File: src/rtl/io_bus_arbiter_if.sv
// Signal bundle for io_bus_arbiter: requester-side ports plus the shared Wishbone-classic master port.
// master = arbiter view, slave = requesters and device fabric view.
interface io_bus_arbiter_if #(
  parameter int NREQ = 3
);
  logic [NREQ-1:0]      req_cyc_i;
  logic [NREQ-1:0]      req_stb_i;
  logic [NREQ-1:0]      req_we_i;
  logic [4*NREQ-1:0]    req_sel_i;
  logic [32*NREQ-1:0]   req_adr_i;
  logic [32*NREQ-1:0]   req_dat_i;
  logic [NREQ-1:0]      req_ack_o;
  logic [NREQ-1:0]      req_err_o;
  logic [31:0]          req_dat_o;
  logic [NREQ-1:0]      gnt_o;
  logic                 m_cyc_o;
  logic                 m_stb_o;
  logic                 m_we_o;
  logic [3:0]           m_sel_o;
  logic [31:0]          m_adr_o;
  logic [31:0]          m_dat_o;
  logic                 m_ack_i;
  logic                 m_stall_i;
  logic [31:0]          m_dat_i;

  modport master (
    input  req_cyc_i, req_stb_i, req_we_i, req_sel_i, req_adr_i, req_dat_i,
    output req_ack_o, req_err_o, req_dat_o, gnt_o,
    output m_cyc_o, m_stb_o, m_we_o, m_sel_o, m_adr_o, m_dat_o,
    input  m_ack_i, m_stall_i, m_dat_i
  );

  modport slave (
    output req_cyc_i, req_stb_i, req_we_i, req_sel_i, req_adr_i, req_dat_i,
    input  req_ack_o, req_err_o, req_dat_o, gnt_o,
    input  m_cyc_o, m_stb_o, m_we_o, m_sel_o, m_adr_o, m_dat_o,
    output m_ack_i, m_stall_i, m_dat_i
  );
endinterface

File: src/rtl/io_bus_arbiter.sv
// Round-robin arbiter sharing one registered Wishbone-classic master port among NREQ requesters.
// Optional ack timeout with bus error is built when IOARB_TIMEOUT_EN is defined.
//
// state  | meaning
// IDLE   | no owner; arbitrate among cyc&stb requesters
// ACTIVE | owner's transaction is on the master port, waiting for m_ack_i
// ACKED  | ack (or error) held to owner until it drops stb
// LOCKED | owner keeps cyc high; grant held for the next access of its cycle
module io_bus_arbiter #(
  parameter int NREQ    = 3,
  parameter int TIMEOUT = 255
) (
  input  logic             clk_i,
  input  logic             rst_i,
  io_bus_arbiter_if.master bus
);

  localparam int PW = (NREQ > 1) ? $clog2(NREQ) : 1;
  localparam logic [NREQ-1:0] ONE = NREQ'(1);

  if (TIMEOUT < 1) begin : g_bad_timeout
    $error("io_bus_arbiter: TIMEOUT must be at least 1");
  end

  typedef enum logic [1:0] {IDLE, ACTIVE, ACKED, LOCKED} state_t;

  state_t            state;
  logic [PW-1:0]     last_q;
  logic [NREQ-1:0]   gnt_q;
  logic [NREQ-1:0]   ack_q;
  logic [31:0]       rdat_q;
  logic              m_cyc_q;
  logic              m_we_q;
  logic [3:0]        m_sel_q;
  logic [31:0]       m_adr_q;
  logic [31:0]       m_dat_q;

  logic [NREQ-1:0]   cand;
  logic              win_vld;
  logic [PW-1:0]     win_idx;
  logic              own_cyc;
  logic              own_stb;
  logic              tmo;
  logic              launch;
  logic [PW-1:0]     launch_idx;

  function automatic logic [PW-1:0] rr_idx(input logic [PW-1:0] base, input int k);
    int j;
    j = int'(base) + k;
    if (j >= NREQ) j = j - NREQ;
    return PW'(j);
  endfunction

`ifdef IOARB_TIMEOUT_EN
  localparam int CW = ($clog2(TIMEOUT + 1) > 8) ? $clog2(TIMEOUT + 1) : 8;
  logic [CW-1:0]     cnt_q;
  logic [NREQ-1:0]   err_q;
  assign tmo           = (cnt_q == CW'(TIMEOUT));
  assign bus.req_err_o = err_q;
`else
  assign tmo           = 1'b0;
  assign bus.req_err_o = '0;
`endif

  // last_q always names the owner while gnt_q is nonzero
  assign own_cyc = bus.req_cyc_i[last_q];
  assign own_stb = bus.req_stb_i[last_q];

  always_comb begin
    cand    = bus.req_cyc_i & bus.req_stb_i;
    win_vld = 1'b0;
    win_idx = '0;
    for (int k = 1; k <= NREQ; k++) begin
      if (!win_vld && cand[rr_idx(last_q, k)]) begin
        win_vld = 1'b1;
        win_idx = rr_idx(last_q, k);
      end
    end
  end

  always_comb begin
    launch     = 1'b0;
    launch_idx = last_q;
    unique case (state)
      IDLE: begin
        launch     = win_vld && !bus.m_stall_i && !bus.m_ack_i;
        launch_idx = win_idx;
      end
      LOCKED:  launch = own_cyc && own_stb && !bus.m_stall_i;
      default: ;
    endcase
  end

  always_ff @(posedge clk_i) begin
    if (rst_i) begin
      state   <= IDLE;
      last_q  <= PW'(NREQ - 1);
      gnt_q   <= '0;
      ack_q   <= '0;
      rdat_q  <= '0;
      m_cyc_q <= 1'b0;
      m_we_q  <= 1'b0;
      m_sel_q <= '0;
      m_adr_q <= '0;
      m_dat_q <= '0;
`ifdef IOARB_TIMEOUT_EN
      cnt_q   <= '0;
      err_q   <= '0;
`endif
    end else begin
      if (launch) begin
        state   <= ACTIVE;
        last_q  <= launch_idx;
        gnt_q   <= ONE << launch_idx;
        m_cyc_q <= 1'b1;
        m_we_q  <= bus.req_we_i[launch_idx];
        m_sel_q <= bus.req_sel_i[4*launch_idx +: 4];
        m_adr_q <= bus.req_adr_i[32*launch_idx +: 32];
        m_dat_q <= bus.req_dat_i[32*launch_idx +: 32];
`ifdef IOARB_TIMEOUT_EN
        cnt_q   <= '0;
`endif
      end else begin
        unique case (state)
          IDLE: ;
          ACTIVE: begin
`ifdef IOARB_TIMEOUT_EN
            cnt_q <= cnt_q + 1'b1;
`endif
            if (bus.m_ack_i || tmo || !own_cyc) begin
              m_cyc_q <= 1'b0;
              m_we_q  <= 1'b0;
              m_sel_q <= '0;
              m_adr_q <= '0;
              m_dat_q <= '0;
            end
            // ack beats both timeout and a simultaneous owner abort
            if (bus.m_ack_i) begin
              ack_q  <= ONE << last_q;
              rdat_q <= bus.m_dat_i;
              state  <= ACKED;
            end else if (tmo) begin
              ack_q  <= ONE << last_q;
              rdat_q <= 32'hDEAD_DEAD;
`ifdef IOARB_TIMEOUT_EN
              err_q  <= ONE << last_q;
`endif
              state  <= ACKED;
            end else if (!own_cyc) begin
              gnt_q  <= '0;
              state  <= IDLE;
            end
          end
          ACKED: begin
            if (!own_stb) begin
              ack_q  <= '0;
              rdat_q <= '0;
`ifdef IOARB_TIMEOUT_EN
              err_q  <= '0;
`endif
              if (own_cyc) begin
                state <= LOCKED;
              end else begin
                gnt_q <= '0;
                state <= IDLE;
              end
            end
          end
          LOCKED: begin
            if (!own_cyc) begin
              gnt_q <= '0;
              state <= IDLE;
            end
          end
        endcase
      end
    end
  end

  assign bus.gnt_o     = gnt_q;
  assign bus.req_ack_o = ack_q;
  assign bus.req_dat_o = rdat_q;
  assign bus.m_cyc_o   = m_cyc_q;
  assign bus.m_stb_o   = m_cyc_q;
  assign bus.m_we_o    = m_we_q;
  assign bus.m_sel_o   = m_sel_q;
  assign bus.m_adr_o   = m_adr_q;
  assign bus.m_dat_o   = m_dat_q;

endmodule

File: src/flat_wrapper.sv
// flat-port wrapper written by rule: the top's interface ports become plain ports
module io_bus_arbiter_flat 
#(
  parameter int NREQ    = 3,
  parameter int TIMEOUT = 255
)
  (clk_i, rst_i, bus_req_cyc_i, bus_req_stb_i, bus_req_we_i, bus_req_sel_i, bus_req_adr_i, bus_req_dat_i, bus_req_ack_o, bus_req_err_o, bus_req_dat_o, bus_gnt_o, bus_m_cyc_o, bus_m_stb_o, bus_m_we_o, bus_m_sel_o, bus_m_adr_o, bus_m_dat_o, bus_m_ack_i, bus_m_stall_i, bus_m_dat_i);
  io_bus_arbiter_if #(.NREQ(NREQ)) bus_i ();
  input  logic clk_i;
  input  logic rst_i;
  input wire logic [$bits(bus_i.req_cyc_i)-1:0] bus_req_cyc_i;
  input wire logic [$bits(bus_i.req_stb_i)-1:0] bus_req_stb_i;
  input wire logic [$bits(bus_i.req_we_i)-1:0] bus_req_we_i;
  input wire logic [$bits(bus_i.req_sel_i)-1:0] bus_req_sel_i;
  input wire logic [$bits(bus_i.req_adr_i)-1:0] bus_req_adr_i;
  input wire logic [$bits(bus_i.req_dat_i)-1:0] bus_req_dat_i;
  output wire logic [$bits(bus_i.req_ack_o)-1:0] bus_req_ack_o;
  output wire logic [$bits(bus_i.req_err_o)-1:0] bus_req_err_o;
  output wire logic [$bits(bus_i.req_dat_o)-1:0] bus_req_dat_o;
  output wire logic [$bits(bus_i.gnt_o)-1:0] bus_gnt_o;
  output wire logic [$bits(bus_i.m_cyc_o)-1:0] bus_m_cyc_o;
  output wire logic [$bits(bus_i.m_stb_o)-1:0] bus_m_stb_o;
  output wire logic [$bits(bus_i.m_we_o)-1:0] bus_m_we_o;
  output wire logic [$bits(bus_i.m_sel_o)-1:0] bus_m_sel_o;
  output wire logic [$bits(bus_i.m_adr_o)-1:0] bus_m_adr_o;
  output wire logic [$bits(bus_i.m_dat_o)-1:0] bus_m_dat_o;
  input wire logic [$bits(bus_i.m_ack_i)-1:0] bus_m_ack_i;
  input wire logic [$bits(bus_i.m_stall_i)-1:0] bus_m_stall_i;
  input wire logic [$bits(bus_i.m_dat_i)-1:0] bus_m_dat_i;
  assign bus_i.req_cyc_i = bus_req_cyc_i;
  assign bus_i.req_stb_i = bus_req_stb_i;
  assign bus_i.req_we_i = bus_req_we_i;
  assign bus_i.req_sel_i = bus_req_sel_i;
  assign bus_i.req_adr_i = bus_req_adr_i;
  assign bus_i.req_dat_i = bus_req_dat_i;
  assign bus_req_ack_o = bus_i.req_ack_o;
  assign bus_req_err_o = bus_i.req_err_o;
  assign bus_req_dat_o = bus_i.req_dat_o;
  assign bus_gnt_o = bus_i.gnt_o;
  assign bus_m_cyc_o = bus_i.m_cyc_o;
  assign bus_m_stb_o = bus_i.m_stb_o;
  assign bus_m_we_o = bus_i.m_we_o;
  assign bus_m_sel_o = bus_i.m_sel_o;
  assign bus_m_adr_o = bus_i.m_adr_o;
  assign bus_m_dat_o = bus_i.m_dat_o;
  assign bus_i.m_ack_i = bus_m_ack_i;
  assign bus_i.m_stall_i = bus_m_stall_i;
  assign bus_i.m_dat_i = bus_m_dat_i;
  io_bus_arbiter #(.NREQ(NREQ), .TIMEOUT(TIMEOUT)) u_core (.clk_i(clk_i), .rst_i(rst_i), .bus(bus_i));
endmodule
File: config.mk
export PLATFORM = asap7
export DESIGN_NAME = io_bus_arbiter_flat
export DESIGN_NICKNAME = d
export VERILOG_FILES = /design/src/rtl/io_bus_arbiter_if.sv /design/src/rtl/io_bus_arbiter.sv /design/src/flat_wrapper.sv
export SDC_FILE = /design/constraint.sdc
export NUM_CORES = 1
export LEC_CHECK = 0
export BUFFER_PORTS_ARGS = -buffer_cell BUFx2_ASAP7_75t_R
export CORE_MARGIN = 2
export CORE_UTILIZATION = 47
export CORNER = TC
export DETAILED_ROUTE_END_ITERATION = 7
export GPL_TIMING_DRIVEN = 0
export HOLD_SLACK_MARGIN = 10.0
export PLACE_DENSITY = 0.82
export SYNTH_ARGS = -nofsm -noshare
export SYNTH_HDL_FRONTEND = slang
export SYNTH_SLANG_ARGS = --single-unit
File: constraint.sdc
# times in ps, capacitances in fF
create_clock -name clk_i -period 390 [get_ports clk_i]
set_input_delay 39 -clock clk_i [delete_from_list [all_inputs] [get_ports clk_i]]
set_output_delay 39 -clock clk_i [all_outputs]
set_load 1 [all_outputs]
# --- After elaboration in Yosys (flattened, before gate mapping) ---
# Index checks and enable logic that the tools add are counted.
op_classes:
  addsub: 6
  magnitude_cmp: 8
  eq_ne: 7
  n_shift: 5
  n_mux: 51
  bitwise: 2
  n_reduce_logical: 24
ops:
  columns: ["op", "count"]
  rows:
  - ["2-to-1 mux 32 bit", 6]
  - ["variable part select 96 x 8 -> 32 bit", 2]
  - ["one-hot mux 32 bit (2 select lines)", 1]
  - ["2-to-1 mux 2 bit", 11]
  - ["2-to-1 mux 3 bit", 6]
  - ["less-than comparator 2 x 3 -> 1 bit, second input constant", 5]
  - ["2-to-1 mux 1 bit", 14]
  - ["binary-select mux 1 bit (select 2 bit)", 6]
  - ["2-to-1 mux 4 bit", 3]
  - ["variable part select 12 x 5 -> 4 bit", 1]
  - ["greater-or-equal comparator 3 x 2 -> 1 bit, second input constant", 3]
  - ["one-hot mux 3 bit (3 select lines)", 1]
  - ["adder 2 x 2 -> 3 bit, second input constant", 2]
  - ["logical AND 1 bit", 6]
  - ["one-hot mux 2 bit (3 select lines)", 1]
  - ["one-hot mux 3 bit (2 select lines)", 1]
  - ["AND reduction 2 bit", 3]
  - ["nonzero test 2 bit", 3]
  - ["left shift 1 x 2 -> 3 bit, first input constant", 2]
  - ["subtractor 2 x 1 -> 2 bit, second input constant", 3]
  - ["zero test 1 bit", 5]
  - ["equality test 2 bit, second input constant", 2]
  - ["inequality test 2 bit, second input constant", 2]
  - ["AND reduction 4 bit", 1]
  - ["other kinds (13)", 13]
word_totals:
  ff_bits: 112
  word_cells: 114

# --- Depth between registers and ports, before layout ---
# Gate-level depths: netlist (run 1).
logic_depth:
  depth_word: 17
  ltp_mapped: 11
  depth_no_buf: 8

# --- Least setup slack after synthesis (run 1) ---
# No wires, ideal clock.
synth_path:
  path_kind: "reg2reg"
  start: "reg u_core.last_q[0]"
  end: "reg u_core.m_adr_q[31] (netlist: u_core.bus.m_adr_o[31])"
  setup_ps: 20.3
  arrival_time_ps: 350.6
  required_time_ps: 369.7
  slack_ps: 19.2
  stages_incl_launch_ff: 11
  path_buffers: 3
  cell_sequence: "DFFHQNx1 -> BUFx4f -> AND4x2 -> AOI221x1 -> OA211x2 -> OAI21x1 -> OA21x2 -> AND2x2 -> BUFx3 -> BUFx4f -> AO221x2"
synth_between:
  elab_chain_cells: 17
synth_rtl:
  columns: ["item", "line", "text"]
  rows:
  - ["from (decl)", "io_bus_arbiter.sv:28", "logic [PW-1:0] last_q;"]
  - ["from (signal assigned)", "io_bus_arbiter.sv:97", "last_q <= PW'(NREQ - 1);"]
  - ["from (signal assigned)", "io_bus_arbiter.sv:113", "last_q <= launch_idx;"]
  - ["branches (longest 17 deep; another with adder 2 x 1 -> 3 bit)", null, null]
  - ["to (signal assigned)", "io_bus_arbiter.sv:118", "m_adr_q <= bus.req_adr_i[32*launch_idx +: 32];"]
  - ["to (decl)", "io_bus_arbiter.sv:35", "logic [31:0] m_adr_q;"]
# Parallel ways; which one is timed is not known. The select of a mux whose other input is x is not followed.
# A chain may end at the register's enable or synchronous reset.

# --- Final worst setup path (run 1) ---
layout_path:
  start: "reg u_core.last_q[1]"
  end: "reg u_core.m_adr_q[29] (netlist: u_core.bus.m_adr_o[29])"
# The elaborated chain is that of the path after synthesis.

==> results of run 1 <==
==> per-stage QoR <==
stage	total power (uW)	cell area, sq um
3_3_place_gp	627.0	115.6
6_report	945.8	136.9
5_1_grt	967.5	136.9
4_1_cts	926.5	131.6
2_1_floorplan	541.8	86.69
3_5_place_dp	628.6	115.6
==> registers in the layout, summed over array words and instances (netlist names) <==
signal / flops
u_core.bus.req_ack_o: 3
u_core.last_q: 2
u_core.bus.m_cyc_o: 1
u_core.bus.m_we_o: 1
u_core.bus.req_dat_o: 32
u_core.state: 2
u_core.bus.m_adr_o: 32
u_core.bus.gnt_o: 3
u_core.bus.m_sel_o: 4
u_core.bus.m_dat_o: 32
==> final timing paths <==
path | end | slack [ps] | from
worst min register to register | u_core.bus.m_adr_o[5] | 70 | u_core.bus.m_adr_o[5]
worst max-delay path | u_core.bus.m_adr_o[29] | 6 | u_core.last_q[1]
worst max register to register | u_core.bus.m_adr_o[29] | 6 | u_core.last_q[1]
worst min-delay path | u_core.state[0] | 14 | bus_m_stall_i
==> per-layer routing <==
| layer | global-route usage, % | wire length [um] | vias up |
|---|---|---|---|
| M1 | - | - | 3676 |
| M2 | 25.15 | 1065 | 4842 |
| M3 | 23.21 | 1518 | 1012 |
| M4 | 6.531 | 566 | 255 |
| M5 | 7.435 | 358 | 0 |
| M6 | 0 | 0 | 0 |
| M7 | 0 | 0 | - |
==> what timing repair did <==
action	4_1_cts	5_1_grt
hold buffers	152	63
pin swaps	4	7
setup endpoints to repair	65	71
setup buffers	10	4
gates resized for setup	20	11
hold endpoints to repair	102	40
==> kinds of logic (layout without fill, tap and decap cells) <==
kind of cell / Yosys count / after routing / share of synthesized area (%)
AOI/OAI and AO/OA: 205 / 205 / 27.85
xor gates and xnor gates: 1 / 1 / 0.2020
and+or+nand+nor: 212 / 212 / 21.78
DFF: 112 / 112 / 37.71
other: 1 / 3 / 0.05051
adders and majority gates: 1 / 1 / 0.1515
buffers and inverters: 180 / 782 / 12.26
==> where the power goes <==
part	switching (uW)	total [uW]	leakage [uW]	internal [uW]
logic	123	293	0.110	170
clock network	124	273	0.00435	149
registers	6.70	380	0.0247	373
total	254	946	0.139	691
==> critical path, delay by kind of cell, from the launching register on <==
family / cells / cell delay [ps]
AO/OA/AOI/OAI: 4 / 120
buffers and inverters: 4 / 93
flip-flops: 1 / 59
AND/OR/NAND/NOR: 4 / 104
==> area by class of cell <==
class / count / area, sq um / area share, %
Clock inverter: 3 / 0.3208 / 0.2343
Inverter: 114 / 5.045 / 3.685
Buffer: 66 / 6.707 / 4.899
Multi-Input combinational cell: 419 / 43.42 / 31.72
Tie cell: 3 / 0.1312 / 0.09586
Sequential cell: 112 / 32.66 / 23.86
Clock buffer: 13 / 2.668 / 1.949
Tap cell: 98 / 2.858 / 2.088
Timing Repair Buffer: 586 / 43.08 / 31.47
==> cells in the final DEF, fill, tap and decap left out, types with 3 or more instances in the layout <==
master      n
INVx1     113
AND2x2     43
NAND2x1     8
AO21x1    111
TIELOx1     3
BUFx4       9
AO221x1    29
BUFx24      4
AO222x2    33
BUFx12f     4
OA21x2      8
BUFx6f     17
NOR2x1     38
DFFHQNx1  112
AND3x1    110
AND2x4      4
AO221x2    10
BUFx2     617
BUFx3      12
OA211x2     4
==> results.md, run 1 <==
- Final wirelength: 3.509 mm
- Final Setup Violations: 0
- Clock Sinks: 112
- Worst setup slack after layout: 5.627 ps
- Status: finished, final reports clean
- Hold path depth: 4
- Wire per inst: 2.482 um
- Relative slew slack: 79.85%
- Max-slew violations: 0
- H-tree depth: 3
- Final antenna-violating net count: 0
- Slowest Stage Delay on Critical Path: 59 ps
- Vias in the first global route: 8651
- Main flop type after synthesis: DFFHQNx1
- Final worst path period share: 98.56%
- Initial Util: 48.49%
- TNS Setup: 0 ps
- Warnings, synthesis: 1
- First-pass GRT wire length: 4.858 mm
- Largest net degree at the start of global routing: 20
- GR Overflow Total: 0
- Crit Path Category: flop to flop
- CP Capture Type: flop
- Maxcap violations: 0
- CP Data Arrival Time: 452 ps
- Worst-Skew Late Latency: 69 ps
- Yosys top cell by area: DFFHQNx1
- # DRC: 0
- Hold_ws: 13.77 ps
- Unrepaired setup endpoints after global routing: true
- Flop and latch count out of synthesis: 112
- CTS Root Cell: BUFx4
- Final Hold Vio Count: 0
- Clock Path Buffers: 2
- Critical path's slowest cell: DFFHQNx1
- Peak VDD IR: 3.221 mV
- 1st-pass router iterations: 4
- Initial DRC count: 249
- Via/cell ratio: 6.920
- Required time worst endpoint: 458 ps
- Post-layout instance count excluding filler cells: 1414
- Max frequency: 2.602 GHz
- CTS Buf Count: 9
- Die X: 17.57 um
- Final GP Congestion: 0.6093
- Skew final: 5.242 ps
- Reg2Reg Depth: 12
- GR Util All Layers: 12.60%
- Share of cells above drive strength 1: 58.97%
- Core Rows: 49
- Ant diodes: 0
- Netlist cell types: 33
- Final HPWL DP: 2.566 mm
- Minimum clock period after layout: 384.4 ps
- Ys async rst share: 0%
- Post-Synthesis Cells: 712
- Top cells by count, synth: INVx1 (113), DFFHQNx1 (112), AO21x1 (111)
- CTS tree: built
- Crit-path cells: BUFx6f, AND2x4, AO21x1, AO22x2, AND4x1, OR5x1, BUFx6f, BUFx3, BUFx6f, AND3x1, AO21x1, AO222x2
- CP most frequent cell: BUFx6f
- LEAKAGE: 0.1386 uW
- Tightest Hold Check Type: primary input to flop
- Worst Tran Pin Value: 64.47 ps
- Vias: 9785
- Fill cells: 856
- Synthesized area: 86.61 sq um
- Die Ht: 17.57 um
- Dominant cells by area after synthesis: DFFHQNx1 (38%), AO21x1 (11%), AND3x1 (11%), AO222x2 (6.7%), INVx1 (5.7%)
- Most frequent cell after synthesis: INVx1
- Worst setup SP type: flop
- PortBufs: 357
- Yosys top cell area share: 37.71%
- Seq/Total Area, Yosys: 37.71%
- P per Cell Area: 6909 nW/um^2
- Largest fanout on the critical path: 10
- Fin nets: 1560
- Dpl ws: -16.54 ps
- Die area: 308.8 sq um
- Syn_area_per_cell: 0.1216 sq um
- Top-Level Pins: 361
- Area Overhead vs Synth: 58.06%
- Dpl cells: 1169
- Core footprint: 178.6 sq um
- Post-Route Utilization: 76.64%
- Clk slew on worst S/H paths: 33 ps
Note: power is estimated with default switching activity, not from simulation.
==> run 2, diff against run 1 <==
Settings changed: PLACE_DENSITY 0.82 to 0.81.
==> run 2 against run 1 <==
  * Clock skew fell by 0.18 ps
  * Sequential power about the same
  * Register-to-register slack about the same
  * Setup slack better by 1.3 ps
  * Largest power group unchanged
  * Non-clock buffer count down 17
  * Core utilization fell by 1.4 points
  * Die area is the same
  * Hold slack worse by 1.6 ps
  * Critical path depth unchanged
==> results.md, run 2 (synthesis results as in run 1) <==
- Status: finished, final reports clean
- GR Overflow Total: 0 (unchanged)
- Final antenna-violating net count: 0 (unchanged)
- Area Overhead vs Synth: 55.24%
- Final HPWL DP: 2.501 mm (-2.6%)
- Largest fanout on the critical path: 10 (unchanged)
- Final worst path period share: 98.21% (-0.35 points)
- Tightest Hold Check Type: primary input to flop
- Worst setup slack after layout: 6.975 ps (+1.348 ps)
- Wire per inst: 2.435 um (-1.9%)
- RR Endpoint: u_core.bus.m_dat_o[4]
- P per Cell Area: 6518 nW/um^2 (-5.7%)
- Worst Tran Pin Value: 62.91 ps (-1.561 ps)
- Die area: 308.8 sq um (unchanged)
- Skew final: 5.062 ps (-0.1796 ps)
- CTS tree: built
- Crit Path Category: flop to flop
- Core footprint: 178.6 sq um (unchanged)
- Hold path depth: 4 (unchanged)
- Busiest grt layer: M2
- Core Rows: 49 (unchanged)
- CP Capture Type: flop
- Post-Route Utilization: 75.27% (-1.4 points)
- Ant diodes: 0 (unchanged)
- Relative slew slack: 80.34% (+0.49 points)
- Maxcap violations: 0 (unchanged)
- Minimum clock period after layout: 383.0 ps (-1.348 ps)
- Final Setup Violations: 0 (unchanged)
- Leading cell type in the layout, fill and taps excluded: BUFx2
- Die X: 17.57 um (unchanged)
- Share of cells above drive strength 1: 58.43% (-0.54 points)
- Worst setup SP type: flop
- R2r startpoint: u_core.last_q[1]
- Unrepaired setup endpoints after global routing: false
- GR Util All Layers: 12.41% (-0.19 points)
- PortBufs: 357 (unchanged)
- Vias in the first global route: 8535 (-1.3%)
- H-tree depth: 3 (unchanged)
- LEAKAGE: 0.1347 uW (-2.8%)
- Clock Sinks: 112 (unchanged)
- Fill cells: 891 (+4.1%)
- CP Data Arrival Time: 449 ps (-4 ps)
- Fin nets: 1543 (-1.1%)
- Max-slew violations: 0 (unchanged)
- M3 usage: 23.22% (about the same)
- Critical path's slowest cell: DFFHQNx1
- R2r setup slk: 7 ps (about the same)
- Clk slew on worst S/H paths: 33 ps (about the same)
- Slowest Stage Delay on Critical Path: 63 ps (+4 ps)
- Initial DRC count: 294 (+18%)
- Via/cell ratio: 6.845 (-1.1%)
- Max frequency: 2.611 GHz (+0.35%)
- CTS Buf Count: 9 (unchanged)
- Crit-path cells: BUFx6f, AND2x2, AO21x1, AO22x2, AND4x1, OR5x1, BUFx6f, BUFx3, BUFx4f, AND3x1, AO21x1, AO221x1
- Clock Path Buffers: 2 (unchanged)
- CTS Root Cell: BUFx4
- Top-Level Pins: 361 (unchanged)
- M4 Use GR: 6.134% (-0.40 points)
- Worst-Skew Late Latency: 68 ps (about the same)
- Die Ht: 17.57 um (unchanged)
- Initial Util: 48.49% (unchanged)
- Vias: 9563 (-2.3%)
- 1st-pass router iterations: 4 (unchanged)
- Required time worst endpoint: 456 ps (-2 ps)
- Peak VDD IR: 2.684 mV (-17%)
- Reg2Reg Depth: 12 (unchanged)
- Largest net degree at the start of global routing: 20 (unchanged)
- # DRC: 0 (unchanged)
- First-pass GRT wire length: 4.824 mm (-0.70%)
- Min-delay src: bus_m_stall_i
- M2 Track Usage GR: 25.12% (-0.031 points)
- Final wirelength: 3.402 mm (-3.0%)
- Final Hold Vio Count: 0 (unchanged)
- Dpl ws: -19.86 ps (-3.315 ps)
- Final GP Congestion: 0.5880 (-3.5%)
- WHS Endpoint: u_core.state[0]
- Most frequent cells in the layout: BUFx2 (600), INVx1 (113), DFFHQNx1 (112)
-- run 2: cell types whose count changed in the layout (fill, tap and decap cells not counted), moves of 3 or more --
cell,before,now
BUFx2,617,600
BUFx12f,4,0
BUFx24,4,1
BUFx4f,2,5
BUFx6f,17,20
-- run 2: layout make-up --
class	count	area [sq um]	area share, %
clock inverters	4	0.6415	0.4772
tie cells	3	0.1312	0.09760
flip-flops and latches	112	32.66	24.29
inverters	114	5.030	3.741
repair buffers	569	41.82	31.10
plain buffers	66	6.269	4.663
multi-input cells	419	43.36	32.25
well taps	98	2.858	2.126
clock buffers	12	1.677	1.247
-- run 2: where the power goes --
part / switching (uW) / internal [uW] / total, uW
combinational: 120 / 163 / 284
clock: 123 / 90.6 / 213
sequential: 6.47 / 373 / 379
-- run 2: worst max path at each step --
stage          slack [ps]                      to             start
2_1_floorplan          19  u_core.bus.m_adr_o[31]  u_core.last_q[0]
3_3_place_gp          -20  u_core.bus.m_dat_o[26]  u_core.last_q[0]
3_5_place_dp          -20  u_core.bus.m_dat_o[26]  u_core.last_q[0]
4_1_cts               0.8  u_core.bus.m_dat_o[22]  u_core.last_q[1]
5_1_grt               0.3  u_core.bus.m_dat_o[26]  u_core.last_q[1]
6_report                7   u_core.bus.m_dat_o[4]  u_core.last_q[1]
-- run 2: what timing repair did --
item,4_1_cts,5_1_grt
pin swaps,2,7
cloned,1,1
setup buffers,6,4
resized for setup,21,9
hold buffers,160,40
hold endpoints to repair,102,31
setup endpoints to repair,70,69
-- run 2: worst max-delay path: cells and delay by family (launching register included) --
family                 cells  cell delay (ps)
AO/OA/AOI/OAI              4              111
buffers and inverters      4              101
flip-flops                 1               63
AND/OR/NAND/NOR            4              102
-- run 2: layer usage --
metal  wire length (um)  vias to the layer above  share of wire [%]
M1                    -                     3642                  -
M2                 1050                     4696                 31
M3                 1465                      996                 43
M4                  564                      229                 17
M5                  321                        0                9.4
M6                    0                        0                  0
M7                    0                        -                  0
-- run 2: metrics by stage --
stage	power, uW	std cells	cell area, sq um	hold WS, ps	setup TNS, ps
final	876.3	1397	134.4	12.13	0
after floorplan	541.8	714	86.69	53.03	0
after CTS	863.6	1352	130.8	10.01	0
after global placement	626.4	1169	115.6	69.59	-660.7
after detailed placement	628.0	1169	115.6	69.84	-542.1
after global routing	897.1	1397	134.4	10.01	0
